<file path="config.mk">
export PLATFORM = ihp-sg13g2
export DESIGN_NAME = branch_resolver
export DESIGN_NICKNAME = d
export VERILOG_FILES = /design/src/rtl/mips_core_pkg.sv /design/src/rtl/branch_resolver_bht_table.sv /design/src/rtl/branch_resolver.sv
export SDC_FILE = /design/constraint.sdc
export NUM_CORES = 1
export LEC_CHECK = 0
export BUFFER_PORTS_ARGS = -buffer_cell sg13g2_buf_2
export CORE_MARGIN = 18
export CORE_UTILIZATION = 48
export CTS_CLUSTER_SIZE = 5
export DETAILED_ROUTE_END_ITERATION = 10
export PLACE_DENSITY = 0.72
export REMOVE_ABC_BUFFERS = 1
export SETUP_SLACK_MARGIN = 0.1
export SLEW_MARGIN = 30
export SYNTH_ARGS = -nofsm -noshare
export SYNTH_HDL_FRONTEND = slang
export SYNTH_SLANG_ARGS = --single-unit
export TNS_END_PERCENT = 10
</file>
<file path="constraint.sdc">
create_clock -name clk -period 2.3 [get_ports clk]
set_input_delay 0 -clock clk [delete_from_list [all_inputs] [get_ports clk]]
set_output_delay 0 -clock clk [all_outputs]
set_load 0.01 [all_outputs]
</file>
<file path="src/rtl/mips_core_pkg.sv">
// Shared core types: branch outcome, branch-history counter states and the
// saturating counter update used by the branch resolver.
package mips_core_pkg;

    typedef enum logic {
        NOT_TAKEN = 1'b0,
        TAKEN     = 1'b1
    } BranchOutcome;

    typedef enum logic [1:0] {
        BHT_SNT = 2'b00,
        BHT_WNT = 2'b01,
        BHT_WT  = 2'b10,
        BHT_ST  = 2'b11
    } BhtState;

    typedef enum logic {
        BR_INIT  = 1'b0,
        BR_READY = 1'b1
    } BrState;

    function automatic BhtState next_bht(input BhtState cur, input BranchOutcome outcome);
        BhtState nxt;
        nxt = cur;
        case (cur)
            BHT_SNT: nxt = (outcome == TAKEN) ? BHT_WNT : BHT_SNT;
            BHT_WNT: nxt = (outcome == TAKEN) ? BHT_WT  : BHT_SNT;
            BHT_WT:  nxt = (outcome == TAKEN) ? BHT_ST  : BHT_WNT;
            BHT_ST:  nxt = (outcome == TAKEN) ? BHT_ST  : BHT_WT;
            default: nxt = BHT_WNT;
        endcase
        return nxt;
    endfunction

endpackage

</file>
<file path="src/rtl/branch_resolver_bht_table.sv">
// Branch history table: combinational lookup port and one synchronous write
// port that either loads a value or applies the saturating update in place.
module bht_table
    import mips_core_pkg::*;
#(
    parameter int INDEX_BITS = 7
) (
    input  logic                  clk,
    input  logic [INDEX_BITS-1:0] rd_idx,
    output BhtState               rd_data,
    input  logic                  wr_en,
    input  logic [INDEX_BITS-1:0] wr_idx,
    input  logic                  wr_load,
    input  BhtState               wr_data,
    input  BranchOutcome          wr_outcome
);

    localparam int ENTRIES = 1 << INDEX_BITS;

    BhtState mem_q [ENTRIES];
    BhtState wr_value_d;

    // Reads see the stored value, so a same-cycle write is only visible next cycle.
    assign rd_data = mem_q[rd_idx];

    // Select between an initialisation load and a trained counter value.
    always_comb begin
        wr_value_d = wr_data;
        if (wr_load) begin
            wr_value_d = wr_data;
        end else begin
            wr_value_d = next_bht(mem_q[wr_idx], wr_outcome);
        end
    end

    // Table storage; contents are rewritten by the owner rather than reset.
    always_ff @(posedge clk) begin
        if (wr_en) begin
            mem_q[wr_idx] <= wr_value_d;
        end
    end

endmodule

</file>
<file path="src/rtl/branch_resolver.sv">
// Execute-stage branch resolver: detects mispredicts, issues a registered
// redirect, trains the branch history table and counts branches/mispredicts.
module branch_resolver
    import mips_core_pkg::*;
#(
    parameter int          ADDR_WIDTH = 32,
    parameter int          INDEX_BITS = 7,
    parameter logic [1:0]  INIT_STATE = 2'b01
) (
    input  logic                  clk,
    input  logic                  rst_n,
    input  logic [ADDR_WIDTH-1:0] pred_pc,
    output logic                  pred_taken,
    input  logic                  res_valid,
    input  logic [ADDR_WIDTH-1:0] res_pc,
    input  BranchOutcome          res_outcome,
    input  BranchOutcome          res_predicted,
    input  logic [ADDR_WIDTH-1:0] res_target,
    input  logic [ADDR_WIDTH-1:0] res_fallthrough,
    output logic                  redirect_valid,
    output logic [ADDR_WIDTH-1:0] redirect_pc,
    output logic                  init_busy,
    output logic [31:0]           branch_count,
    output logic [31:0]           mispredict_count
);

    localparam logic [INDEX_BITS-1:0] LAST_IDX = {INDEX_BITS{1'b1}};
    localparam logic [INDEX_BITS-1:0] IDX_ONE  = {{(INDEX_BITS-1){1'b0}}, 1'b1};

    BrState                  state_q, state_d;
    logic [INDEX_BITS-1:0]   init_idx_q, init_idx_d;
    logic                    redirect_valid_q, redirect_valid_d;
    logic [ADDR_WIDTH-1:0]   redirect_pc_q, redirect_pc_d;
    logic [31:0]             branch_count_q, branch_count_d;
    logic [31:0]             mispredict_count_q, mispredict_count_d;

    logic [INDEX_BITS-1:0]   pred_idx_s, res_idx_s, wr_idx_s;
    logic                    wr_en_s, wr_load_s, mispredict_s;
    BhtState                 rd_data_s;

    assign pred_idx_s   = pred_pc[INDEX_BITS+1:2];
    assign res_idx_s    = res_pc[INDEX_BITS+1:2];
    assign mispredict_s = res_valid && (res_outcome != res_predicted);

    // FSM next state, table write control, redirect and statistics.
    always_comb begin
        state_d            = state_q;
        init_idx_d         = init_idx_q;
        wr_en_s            = 1'b0;
        wr_idx_s           = res_idx_s;
        wr_load_s          = 1'b0;
        case (state_q)
            BR_INIT: begin
                wr_en_s    = 1'b1;
                wr_idx_s   = init_idx_q;
                wr_load_s  = 1'b1;
                init_idx_d = init_idx_q + IDX_ONE;
                if (init_idx_q == LAST_IDX) begin
                    state_d = BR_READY;
                end else begin
                    state_d = BR_INIT;
                end
            end
            BR_READY: begin
                wr_en_s   = res_valid;
                wr_idx_s  = res_idx_s;
                wr_load_s = 1'b0;
                state_d   = BR_READY;
            end
            default: begin
                state_d    = BR_INIT;
                init_idx_d = {INDEX_BITS{1'b0}};
            end
        endcase

        // Redirects do not depend on the predictor, so they run during INIT too.
        redirect_valid_d = mispredict_s;
        if (mispredict_s) begin
            redirect_pc_d = (res_outcome == TAKEN) ? res_target : res_fallthrough;
        end else begin
            redirect_pc_d = redirect_pc_q;
        end

        branch_count_d     = branch_count_q + (res_valid ? 32'd1 : 32'd0);
        mispredict_count_d = mispredict_count_q + (mispredict_s ? 32'd1 : 32'd0);
    end

    // State, redirect and statistics registers with synchronous reset.
    always_ff @(posedge clk) begin
        if (!rst_n) begin
            state_q            <= BR_INIT;
            init_idx_q         <= {INDEX_BITS{1'b0}};
            redirect_valid_q   <= 1'b0;
            redirect_pc_q      <= {ADDR_WIDTH{1'b0}};
            branch_count_q     <= 32'd0;
            mispredict_count_q <= 32'd0;
        end else begin
            state_q            <= state_d;
            init_idx_q         <= init_idx_d;
            redirect_valid_q   <= redirect_valid_d;
            redirect_pc_q      <= redirect_pc_d;
            branch_count_q     <= branch_count_d;
            mispredict_count_q <= mispredict_count_d;
        end
    end

    bht_table #(
        .INDEX_BITS (INDEX_BITS)
    ) u_bht (
        .clk        (clk),
        .rd_idx     (pred_idx_s),
        .rd_data    (rd_data_s),
        .wr_en      (wr_en_s && rst_n),
        .wr_idx     (wr_idx_s),
        .wr_load    (wr_load_s),
        .wr_data    (BhtState'(INIT_STATE)),
        .wr_outcome (res_outcome)
    );

    assign pred_taken       = (state_q == BR_READY) && rd_data_s[1];
    assign init_busy        = (state_q == BR_INIT);
    assign redirect_valid   = redirect_valid_q;
    assign redirect_pc      = redirect_pc_q;
    assign branch_count     = branch_count_q;
    assign mispredict_count = mispredict_count_q;

endmodule
</file>
### Word level (Yosys, flattened, before mapping)

Memories as Yosys holds them, arrays and structs flattened.
Cells that the tools add are included.

* output and inout bits: 99
* bits in registers: 105
* logic and storage cells: 36
* bits in writable memories: 256
* input port bits: 133
* memories: 1

* $add $sub $neg: 3
* bitwise operators: 1
* mux-type cells: 16
* reduce and logical (&&, ||, !) cells: 4
* equal/unequal tests: 5

Memories
* u_bht.mem_q: words 128, width 2, rd ports 2, clocked after Yosys merged registers in 0, write ports 1, RTL line branch_resolver_bht_table.sv:20 `BhtState mem_q [ENTRIES];`

Operator list (count)
* $add A32 B1 Y32: 2
* $mux W32: 1
* $pmux W7 S2: 1
* $pmux W2 S4: 1
* $add A7 B1 Y7 const B: 1
* $eq A7 B7 Y1 const B: 1
* $mux W1: 7
* $mux W2: 3
* $pmux W1 S2: 3
* $eq A2 B2 Y1 const B: 2
* $logic_and A1 B1 Y1: 3
* $eq A2 B1 Y1 const B: 1
* $logic_not A2 Y1: 1
* $ne A1 B1 Y1: 1
* $not A1 Y1: 1

### Depth between registers and ports, before layout

Gate-level depths: netlist (run 1).
An unclocked memory read counts as a cell.

* depth after elaboration: 6
* mapped depth: 18
* gate-level depth less buffers: 10

### Cells and area by module

From an unflattened synthesis (run 1), not the netlist that was laid out.

* cell total of the unflattened synthesis: 2720
* area total of the unflattened synthesis: 45358.9 um^2

Modules (own cells, without submodules)
* bht_table: cells each 2156, area each 35584.8 um^2, instances 1, sequential area each 12541.1 um^2
* branch_resolver: cells each 564, area each 9774.2 um^2, instances 1, sequential area each 5143.8 um^2

### Worst setup path before layout (run 1)

Ideal clock, no wire load.

* kind: reg2reg
* start: register branch_count_q[0], in the netlist branch_count[0]
* end: register branch_count_q[31], in the netlist branch_count[31]
* stages on the path, launching flop included: 14
* path slack: 138 ps
* required time: 2178 ps
* clock period less this slack: 2162 ps
* buffers on the path: 3
* setup time: 122 ps
* arrival: 2040 ps
* path through: dfrbpq_1 -> and4_1 -> buf_8 -> nand4_1 -> nor4_2 -> nand4_1 -> buf_4 -> nor4_2 -> nand4_1 -> buf_4 -> nor3_2 -> nand4_1 -> nor2_2 -> mux2_1

* cells in the longest elaborated chain, start to end: 1

RTL lines
* from (decl): RTL line branch_resolver.sv:34 `logic [31:0] branch_count_q, branch_count_d;`
* from (signal assigned): RTL line branch_resolver.sv:102 `branch_count_q <= branch_count_d;`
* $add A32 B1 Y32: RTL line branch_resolver.sv:84 `branch_count_d = branch_count_q + (res_valid ? 32'd1 : 32'd0);`

No other way between the ends.
A chain may end at the register's enable or synchronous reset.

### Worst setup path in the final report (run 1)

* start: register state_q
* end: memory u_bht.mem_q[59][1] (netlist name)

* cells in the longest elaborated chain, start to end: 6
* elaborated cells on any way between the ends: 14
* classes of those cells: 3 x eq/ne; 7 x mux; 1 x bitwise; 2 x reduce/logical; 1 x memory

RTL lines
* from (decl): RTL line branch_resolver.sv:30 `BrState state_q, state_d;`
* from (signal assigned): RTL line branch_resolver.sv:98 `state_q <= state_d;`
* $not A1 Y1
* $pmux W7 S2: RTL line branch_resolver.sv:52 `case (state_q)`
* $mem_v2 Z128 W2
* $eq A2 B2 Y1, or another cell as far along: RTL line mips_core_pkg.sv:25 `case (cur)`
* $pmux W2 S4: RTL line mips_core_pkg.sv:25
* $mux W2: RTL line branch_resolver_bht_table.sv:29 `if (wr_load) begin`
* to (decl): RTL line branch_resolver_bht_table.sv:20

Several ways; a longest one is shown, not always the timed one.

==> impl_metrics.py, run 1 <==
metrics = {
    "synthesis": {
        "synthCells": 1962,
        "yosysTopAreaCellShare": 0.501,
        "synth.most_common_cell": "dfrbpq_1",
        "syn_avg_cell_area_um2": 18.0,
        "ys_ff_latch": 361,
        "yosys-top-cells-area": "dfrbpq_1, mux2_1, mux4_1",
        "yosysSeqAreaShare": 0.501,
        "yosys_warnings": 1,
        "yosys.area.top_type": "dfrbpq_1",
        "synth_common_cells": "dfrbpq_1, nor2_1, mux2_1",
        "ys_types": 35,
        "synth_ff_type": "dfrbpq_1",
        "synth_area_um2": 35300,
    },
    "clock_network": {
        "numCtsBuffers": 90,
        "clk_latency_ns": 0.41,
        "cts_buffer_depth": 3,
        "cts_tree": "done",
        "clkTransAtPathRegs_ns": 0.02,
        "cts.sinks": 361,
        "htree_levels": 4,
        "root_buffer": "buf_8",
    },
    "run": {
        "drv_cap": 0,
    },
    "timing": {
        "rsz0062_at_grt": "yes",
        "holdWs_ns": 0.0887,
        "period_share": 1.12,
        "timing.fmax_mhz": 390,
        "relSlewSlack": 0.570,
        "worst_pin_slew_ns": 1.08,
        "drv_slew": 0,
        "drv_fanout": 1,
        "period_needed_ns": 2.57,
        "layout_setup_ws_ns": -0.266,
        "fin_skew_ns": 0.00926,
        "final-hold-violation-count": 0,
        "setup_viol": 256,
    },
    "route": {
        "drtAntennaViolNets": 0,
        "first_iter_violations": 1204,
        "drt-metal2-wl_um": 44000,
        "route.detailed.drc": 0,
        "metal3WireLength_um": 39300,
        "wl_um": 88900,
        "avgRoutedWirePerCell_um": 31.6,
        "vias_per_cell": 6.18,
        "dr.pass1.iters": 5,
        "wl_metal4_um": 5560,
        "vias": 17400,
    },
    "setup_path": {
        "arrival_ns": 2.85,
        "rr_startpoint": "state_q",
        "startpoint": "state_q",
        "crit_path_end": "u_bht.mem_q[59][1]",
        "crit_fanout": 7,
        "reg2reg_to": "u_bht.mem_q[59][1]",
        "critPathCaptureType": "flip-flop",
        "r2r_setup_slack_ns": -0.27,
        "reg2reg_depth": 19,
        "crit_type": "reg -> reg",
        "worstPathRequired_ns": 2.58,
        "critPathLaunchType": "flip-flop",
    },
    "power_and_ir_drop": {
        "power_leakage_nw": 1960,
        "p_per_area_nw_per_um2": 379,
        "ir_drop_v": 0.00879,
    },
    "global_routing": {
        "antenna_found_initial": 0,
        "grt_overflow": 0,
        "grt_max_degree": 17,
        "grt.total_usage": 0.120,
        "grt_pass1_vias": 17300,
        "grt_pass1_wl_um": 131000,
    },
    "floorplanning": {
        "coreArea_um2": 72700,
        "die_h_um": 307,
        "dieArea_um2": 94400,
        "tap_cells": 0,
        "die_x_um": 307,
        "rows": 71,
        "io-pin-count": 232,
        "start_util": 0.486,
    },
    "layout": {
        "syn2layout_area_growth_pct": 36.4,
        "final_nets": 2943,
        "num_antenna_cells": 0,
        "drive_above_1_share": 0.184,
        "design_area_um2": 48200,
    },
    "run_status": {
        "status": "finished, violations left",
        "violations": "max-fanout violations, negative setup slack",
    },
    "hold_path": {
        "min_path_type": "in -> reg",
    },
    "placement": {
        "io_buffers": 181,
        "place_congestion": 0.537,
        "dp_hpwl_um": 65000,
        "place_area_um2": 41100,
    },
}
## state kept, by name, indices dropped and copies added, names as in the netlist
register and flops:
mispredict_count 32, redirect_valid 1, init_idx_q 7, state_q 1
u_bht.mem_q 256, redirect_pc 32, branch_count 32
## layout make-up
cell class                      instances  area, um^2
Fill cell                            3266       24500
Sequential cell                       361       17700
Inverter                               27         149
Clock inverter                          1        5.44
Timing Repair Buffer                  591        7310
Tie cell                              361        2620
Multi-Input combinational cell       1378       16000
Clock buffer                           98        4400
## worst max-delay path: stages, from the launching register on
cell      delay, ns
dfrbpq_2       0.20
mux2_2         0.21
buf_2          0.09
buf_8          0.09
buf_16         0.08
buf_16         0.07
nor2b_2        0.09
buf_8          0.09
buf_2          0.09
a22oi_1        0.09
a21oi_1        0.12
nor2_2         0.10
nand4_1        0.14
or4_1          0.29
o21ai_1        0.14
a21oi_2        0.12
buf_8          0.13
buf_16         0.09
buf_16         0.07
mux2_1         0.13
## how the worst min path moves through the flow
| stage | startpoint | cells after the start | slack (ns) | to |
|---|---|---|---|---|
| 2_1_floorplan | rst_n | 2 | 0.08 | state_q |
| 3_3_place_gp | redirect_valid | 1 | 0.24 | redirect_valid |
| 3_5_place_dp | branch_count[25] | 1 | 0.24 | branch_count[25] |
| 4_1_cts | res_outcome | 5 | 0.05 | mispredict_count[4] |
| 5_1_grt | res_outcome | 5 | 0.08 | mispredict_count[4] |
| 6_report | res_outcome | 5 | 0.09 | mispredict_count[4] |
## where the power goes
part	total, mW	internal, mW	switching (mW)
sequential	8.67	8.63	0.0381
clock	8.51	6.10	2.40
combinational	1.06	0.517	0.543
## through the flow
step                setup slack (ns)  utilization  cells  setup TNS [ns]  power, mW
detailed placement            -0.361        0.565   2631          -66.22       9.60
global placement              -0.338        0.565   2631          -67.82       9.58
global route                  -0.406        0.663   2817          -82.81       18.6
finish                        -0.266        0.663   2817          -50.92       18.2
CTS                           -0.197        0.653   2814          -32.09       18.2
floorplan                      -3.26            -   2127         -801.92       9.16
## what timing repair did
item	CTS	global route
setup endpoints to repair	256	265
pin swaps	22	54
hold buffers	68	0
hold endpoints to repair	66	0
resized for setup	79	98
gates cloned	0	0
setup buffers	16	3
## cells by family (layout without fill, tap and decap cells)
family | count (synthesis) | in the layout | synth area share
AO/OA/AOI/OAI | 359 | 359 | 0.0990
XOR/XNOR | 70 | 70 | 0.0288
buffers and inverters | 222 | 717 | 0.0552
flip-flops | 361 | 361 | 0.501
multiplexers | 234 | 234 | 0.146
other | 1 | 361 | 0.000206
AND/OR/NAND/NOR | 715 | 715 | 0.169
## layout by cell type (no fill, tap or decap), types with 52 or more instances in the layout
master	netlist	routed
a21oi_1	160	108
buf_2	61	241
a21oi_2	0	52
buf_8	5	59
dfrbpq_1	361	358
buf_16	1	118
a22oi_1	62	62
tiehi	1	361
nand2_1	180	179
nor2_1	204	202
mux2_1	188	185
dlygate4sd3_1	0	68
o21ai_1	110	110
buf_1	107	176
and2_1	163	161
## metal layers
metal | global-route usage | part of all wire | vias to the layer above
Metal1 | - | - | 8441
Metal2 | 0.287 | 0.49 | 8228
Metal3 | 0.191 | 0.44 | 725
Metal4 | 0.0115 | 0.063 | 11
Metal5 | 0 | 0.0011 | -
Note: power is estimated with default switching activity, not from simulation.
==> run 2, diff against run 1 <==
--- a/config.mk
+++ b/config.mk
@@ -7,5 +7,5 @@
 export LEC_CHECK = 0
 export BUFFER_PORTS_ARGS = -buffer_cell sg13g2_buf_2
-export CORE_MARGIN = 18
+export CORE_MARGIN = 25
 export CORE_UTILIZATION = 48
 export CTS_CLUSTER_SIZE = 5
@@ -14,5 +14,5 @@
 export REMOVE_ABC_BUFFERS = 1
 export SETUP_SLACK_MARGIN = 0.1
-export SLEW_MARGIN = 30
+export SLEW_MARGIN = 15
 export SYNTH_ARGS = -nofsm -noshare
 export SYNTH_HDL_FRONTEND = slang
==> constraint.sdc (replaced) <==
create_clock -name clk -period 2.3 [get_ports clk]
set_input_delay 0 -clock clk [delete_from_list [all_inputs] [get_ports clk]]
set_output_delay 0 -clock clk [all_outputs]
set_load 0.05 [all_outputs]
==> run 2 against run 1 <==
The flow still finishes with violations (max-fanout violations, negative setup slack). Cell count is 0.78% lower. Clock skew is 0.0017 ns higher. Register-to-register slack improved by 0.05 ns. Utilization shrank 0.63 points. First-iteration DRC count fell by 5.4%. Critical path depth fell by 1. Die area grew 9.3%. Sequential share of layout area grew 0.36 points. Routed wire length shrank 0.87%. Clock power barely moved. Sequential power barely moved. Critical path type unchanged. Largest cell class unchanged. Largest power group unchanged. Highest routed layer unchanged.
==> impl_metrics.py, run 2 (synthesized netlist as in run 1, its figures left out) <==
metrics = {
    "timing": {
        "drv_fanout": 1,
        "timing.fmax_mhz": 398,
        "rsz0062_at_grt": "yes",
        "worst_pin_slew_ns": 0.963,
        "final-hold-violation-count": 0,
        "period_share": 1.09,
        "period_needed_ns": 2.51,
        "setup_tns_ns": -35.33,
        "drv_slew": 0,
        "holdWs_ns": 0.0733,
        "relSlewSlack": 0.616,
        "fin_skew_ns": 0.0110,
        "setup_viol": 256,
        "layout_setup_ws_ns": -0.213,
    },
    "hold_path": {
        "whs_path_depth": 5,
        "min_to": "mispredict_count[4]",
        "min_path_type": "in -> reg",
        "hold_start": "res_outcome",
    },
    "power_and_ir_drop": {
        "ir_drop_v": 0.0121,
        "clkPwrFrac": 0.466,
        "p_total_mw": 18.3,
        "p_seq_frac": 0.474,
        "combPwrFrac": 0.060,
        "p_switching_mw": 3.04,
        "p_per_area_nw_per_um2": 383,
        "power_leakage_nw": 1980,
        "internal_power_mw": 15.3,
        "swShare": 0.166,
    },
    "clock_network": {
        "clkTransAtPathRegs_ns": 0.02,
        "cts_buffer_depth": 3,
        "cts_tree": "done",
        "clk_latency_ns": 0.41,
        "numCtsBuffers": 90,
        "cts.sinks": 361,
        "root_buffer": "buf_8",
        "htree_levels": 4,
    },
    "placement": {
        "place_congestion": 0.565,
        "dp_hpwl_um": 64800,
        "io_buffers": 181,
        "dpl_worst_slack_ns": -0.367,
    },
    "floorplanning": {
        "dieArea_um2": 103000,
        "die_x_um": 321,
        "coreArea_um2": 72700,
        "io-pin-count": 232,
        "tap_cells": 0,
        "rows": 71,
        "start_util": 0.486,
        "die_h_um": 321,
    },
    "layout": {
        "syn2layout_area_growth_pct": 35.1,
        "post-route-util": 0.656,
        "final_common_cell": "tiehi",
        "most-common-layout-cells": "tiehi, dfrbpq_1, buf_2, nor2_1, mux2_1",
        "drive_above_1_share": 0.182,
        "num_antenna_cells": 0,
        "n_fill_cell": 3255,
        "final_nets": 2921,
        "largest_reg_flops": 256,
        "largest_register": "u_bht.mem_q",
    },
    "route": {
        "first_iter_violations": 1139,
        "dr.pass1.iters": 5,
        "vias": 17200,
        "route.detailed.drc": 0,
        "wl_um": 88200,
        "vias_per_cell": 6.15,
        "avgRoutedWirePerCell_um": 31.5,
        "drtAntennaViolNets": 0,
    },
    "setup_path": {
        "arrival_ns": 2.80,
        "r2r_setup_slack_ns": -0.21,
        "critPathLaunchType": "flip-flop",
        "worstPathRequired_ns": 2.59,
        "critPathCaptureType": "flip-flop",
        "crit_fanout": 8,
        "reg2reg_depth": 18,
        "reg2reg_to": "u_bht.mem_q[89][1]",
        "crit_type": "reg -> reg",
        "rr_startpoint": "state_q",
    },
    "global_routing": {
        "grt.total_usage": 0.109,
        "grt_max_degree": 17,
        "grt_pass1_vias": 17000,
        "grt_pass1_wl_um": 129000,
        "grt_overflow": 0,
        "antenna_found_initial": 0,
    },
    "run": {
        "drv_cap": 0,
    },
    "run_status": {
        "violations": "max-fanout violations, negative setup slack",
        "status": "finished, violations left",
    },
}
==> run 2: worst max path at each step <==
stage | end | slack, ns | start | cells past startpoint
after floorplan | u_bht.mem_q[18][0] | -3.26 | state_q | 10
after global placement | u_bht.mem_q[64][0] | -0.16 | state_q | 17
after detailed placement | u_bht.mem_q[56][1] | -0.37 | state_q | 17
after CTS | u_bht.mem_q[56][1] | -0.11 | state_q | 16
after global routing | u_bht.mem_q[56][1] | -0.32 | state_q | 16
final | u_bht.mem_q[89][1] | -0.21 | state_q | 18
==> run 2: layer usage <==
metal   up-vias  wire length (um)  GRT usage
Metal5        -                95          0
Metal2     8012             42900      0.262
Metal4       16              5910    0.00693
Metal3      771             39200      0.177
Metal1     8401                 -          -
==> run 2: critical path: stages, from the launching register on <==
cell and delay (ns):
dfrbpq_2 0.21, buf_2 0.12, buf_2 0.11, nand3_1 0.05
o21ai_1 0.06, buf_2 0.10, buf_8 0.10, a221oi_1 0.20
a21o_1 0.14, a21oi_2 0.08, or4_1 0.26, or4_1 0.26
o21ai_1 0.14, a21oi_2 0.09, buf_2 0.10, buf_8 0.08
buf_8 0.09, buf_2 0.09, mux2_1 0.12
==> run 2: timing repair <==
item / in CTS / in global routing
hold buffers: 69 / 0
endpoints found under the hold margin: 51 / 0
setup endpoints to repair: 259 / 265
pin swaps: 37 / 32
resized for setup: 97 / 46
setup buffers: 6 / 6
cloned: 0 / 0
==> run 2: metrics by stage <==
stage,std cells,instance area (um^2)
after detailed placement,2615,41100
after global routing,2795,47700
after floorplan,2127,36100
after CTS,2789,47300
after global placement,2614,41100
final,2795,47700
==> run 2: power groups by stage <==
stage          logic (mW)  clock network (mW)  registers, mW
2_1_floorplan       0.425                   0           8.78
3_3_place_gp        0.927                   0           8.73
3_5_place_dp        0.939                   0           8.73
4_1_cts              1.04                8.53           8.67
5_1_grt              1.17                8.81           8.68
6_report             1.10                8.52           8.67
==> run 2: cell type report <==
cell class                      count  area [um^2]  share of cell area
Clock buffer                       98         4400              0.0923
Clock inverter                      1         5.44            0.000114
Inverter                           27          149             0.00312
Multi-Input combinational cell   1378        16000               0.335
Sequential cell                   361        17700               0.371
Tie cell                          361         2620              0.0549
Timing Repair Buffer              569         6870               0.144
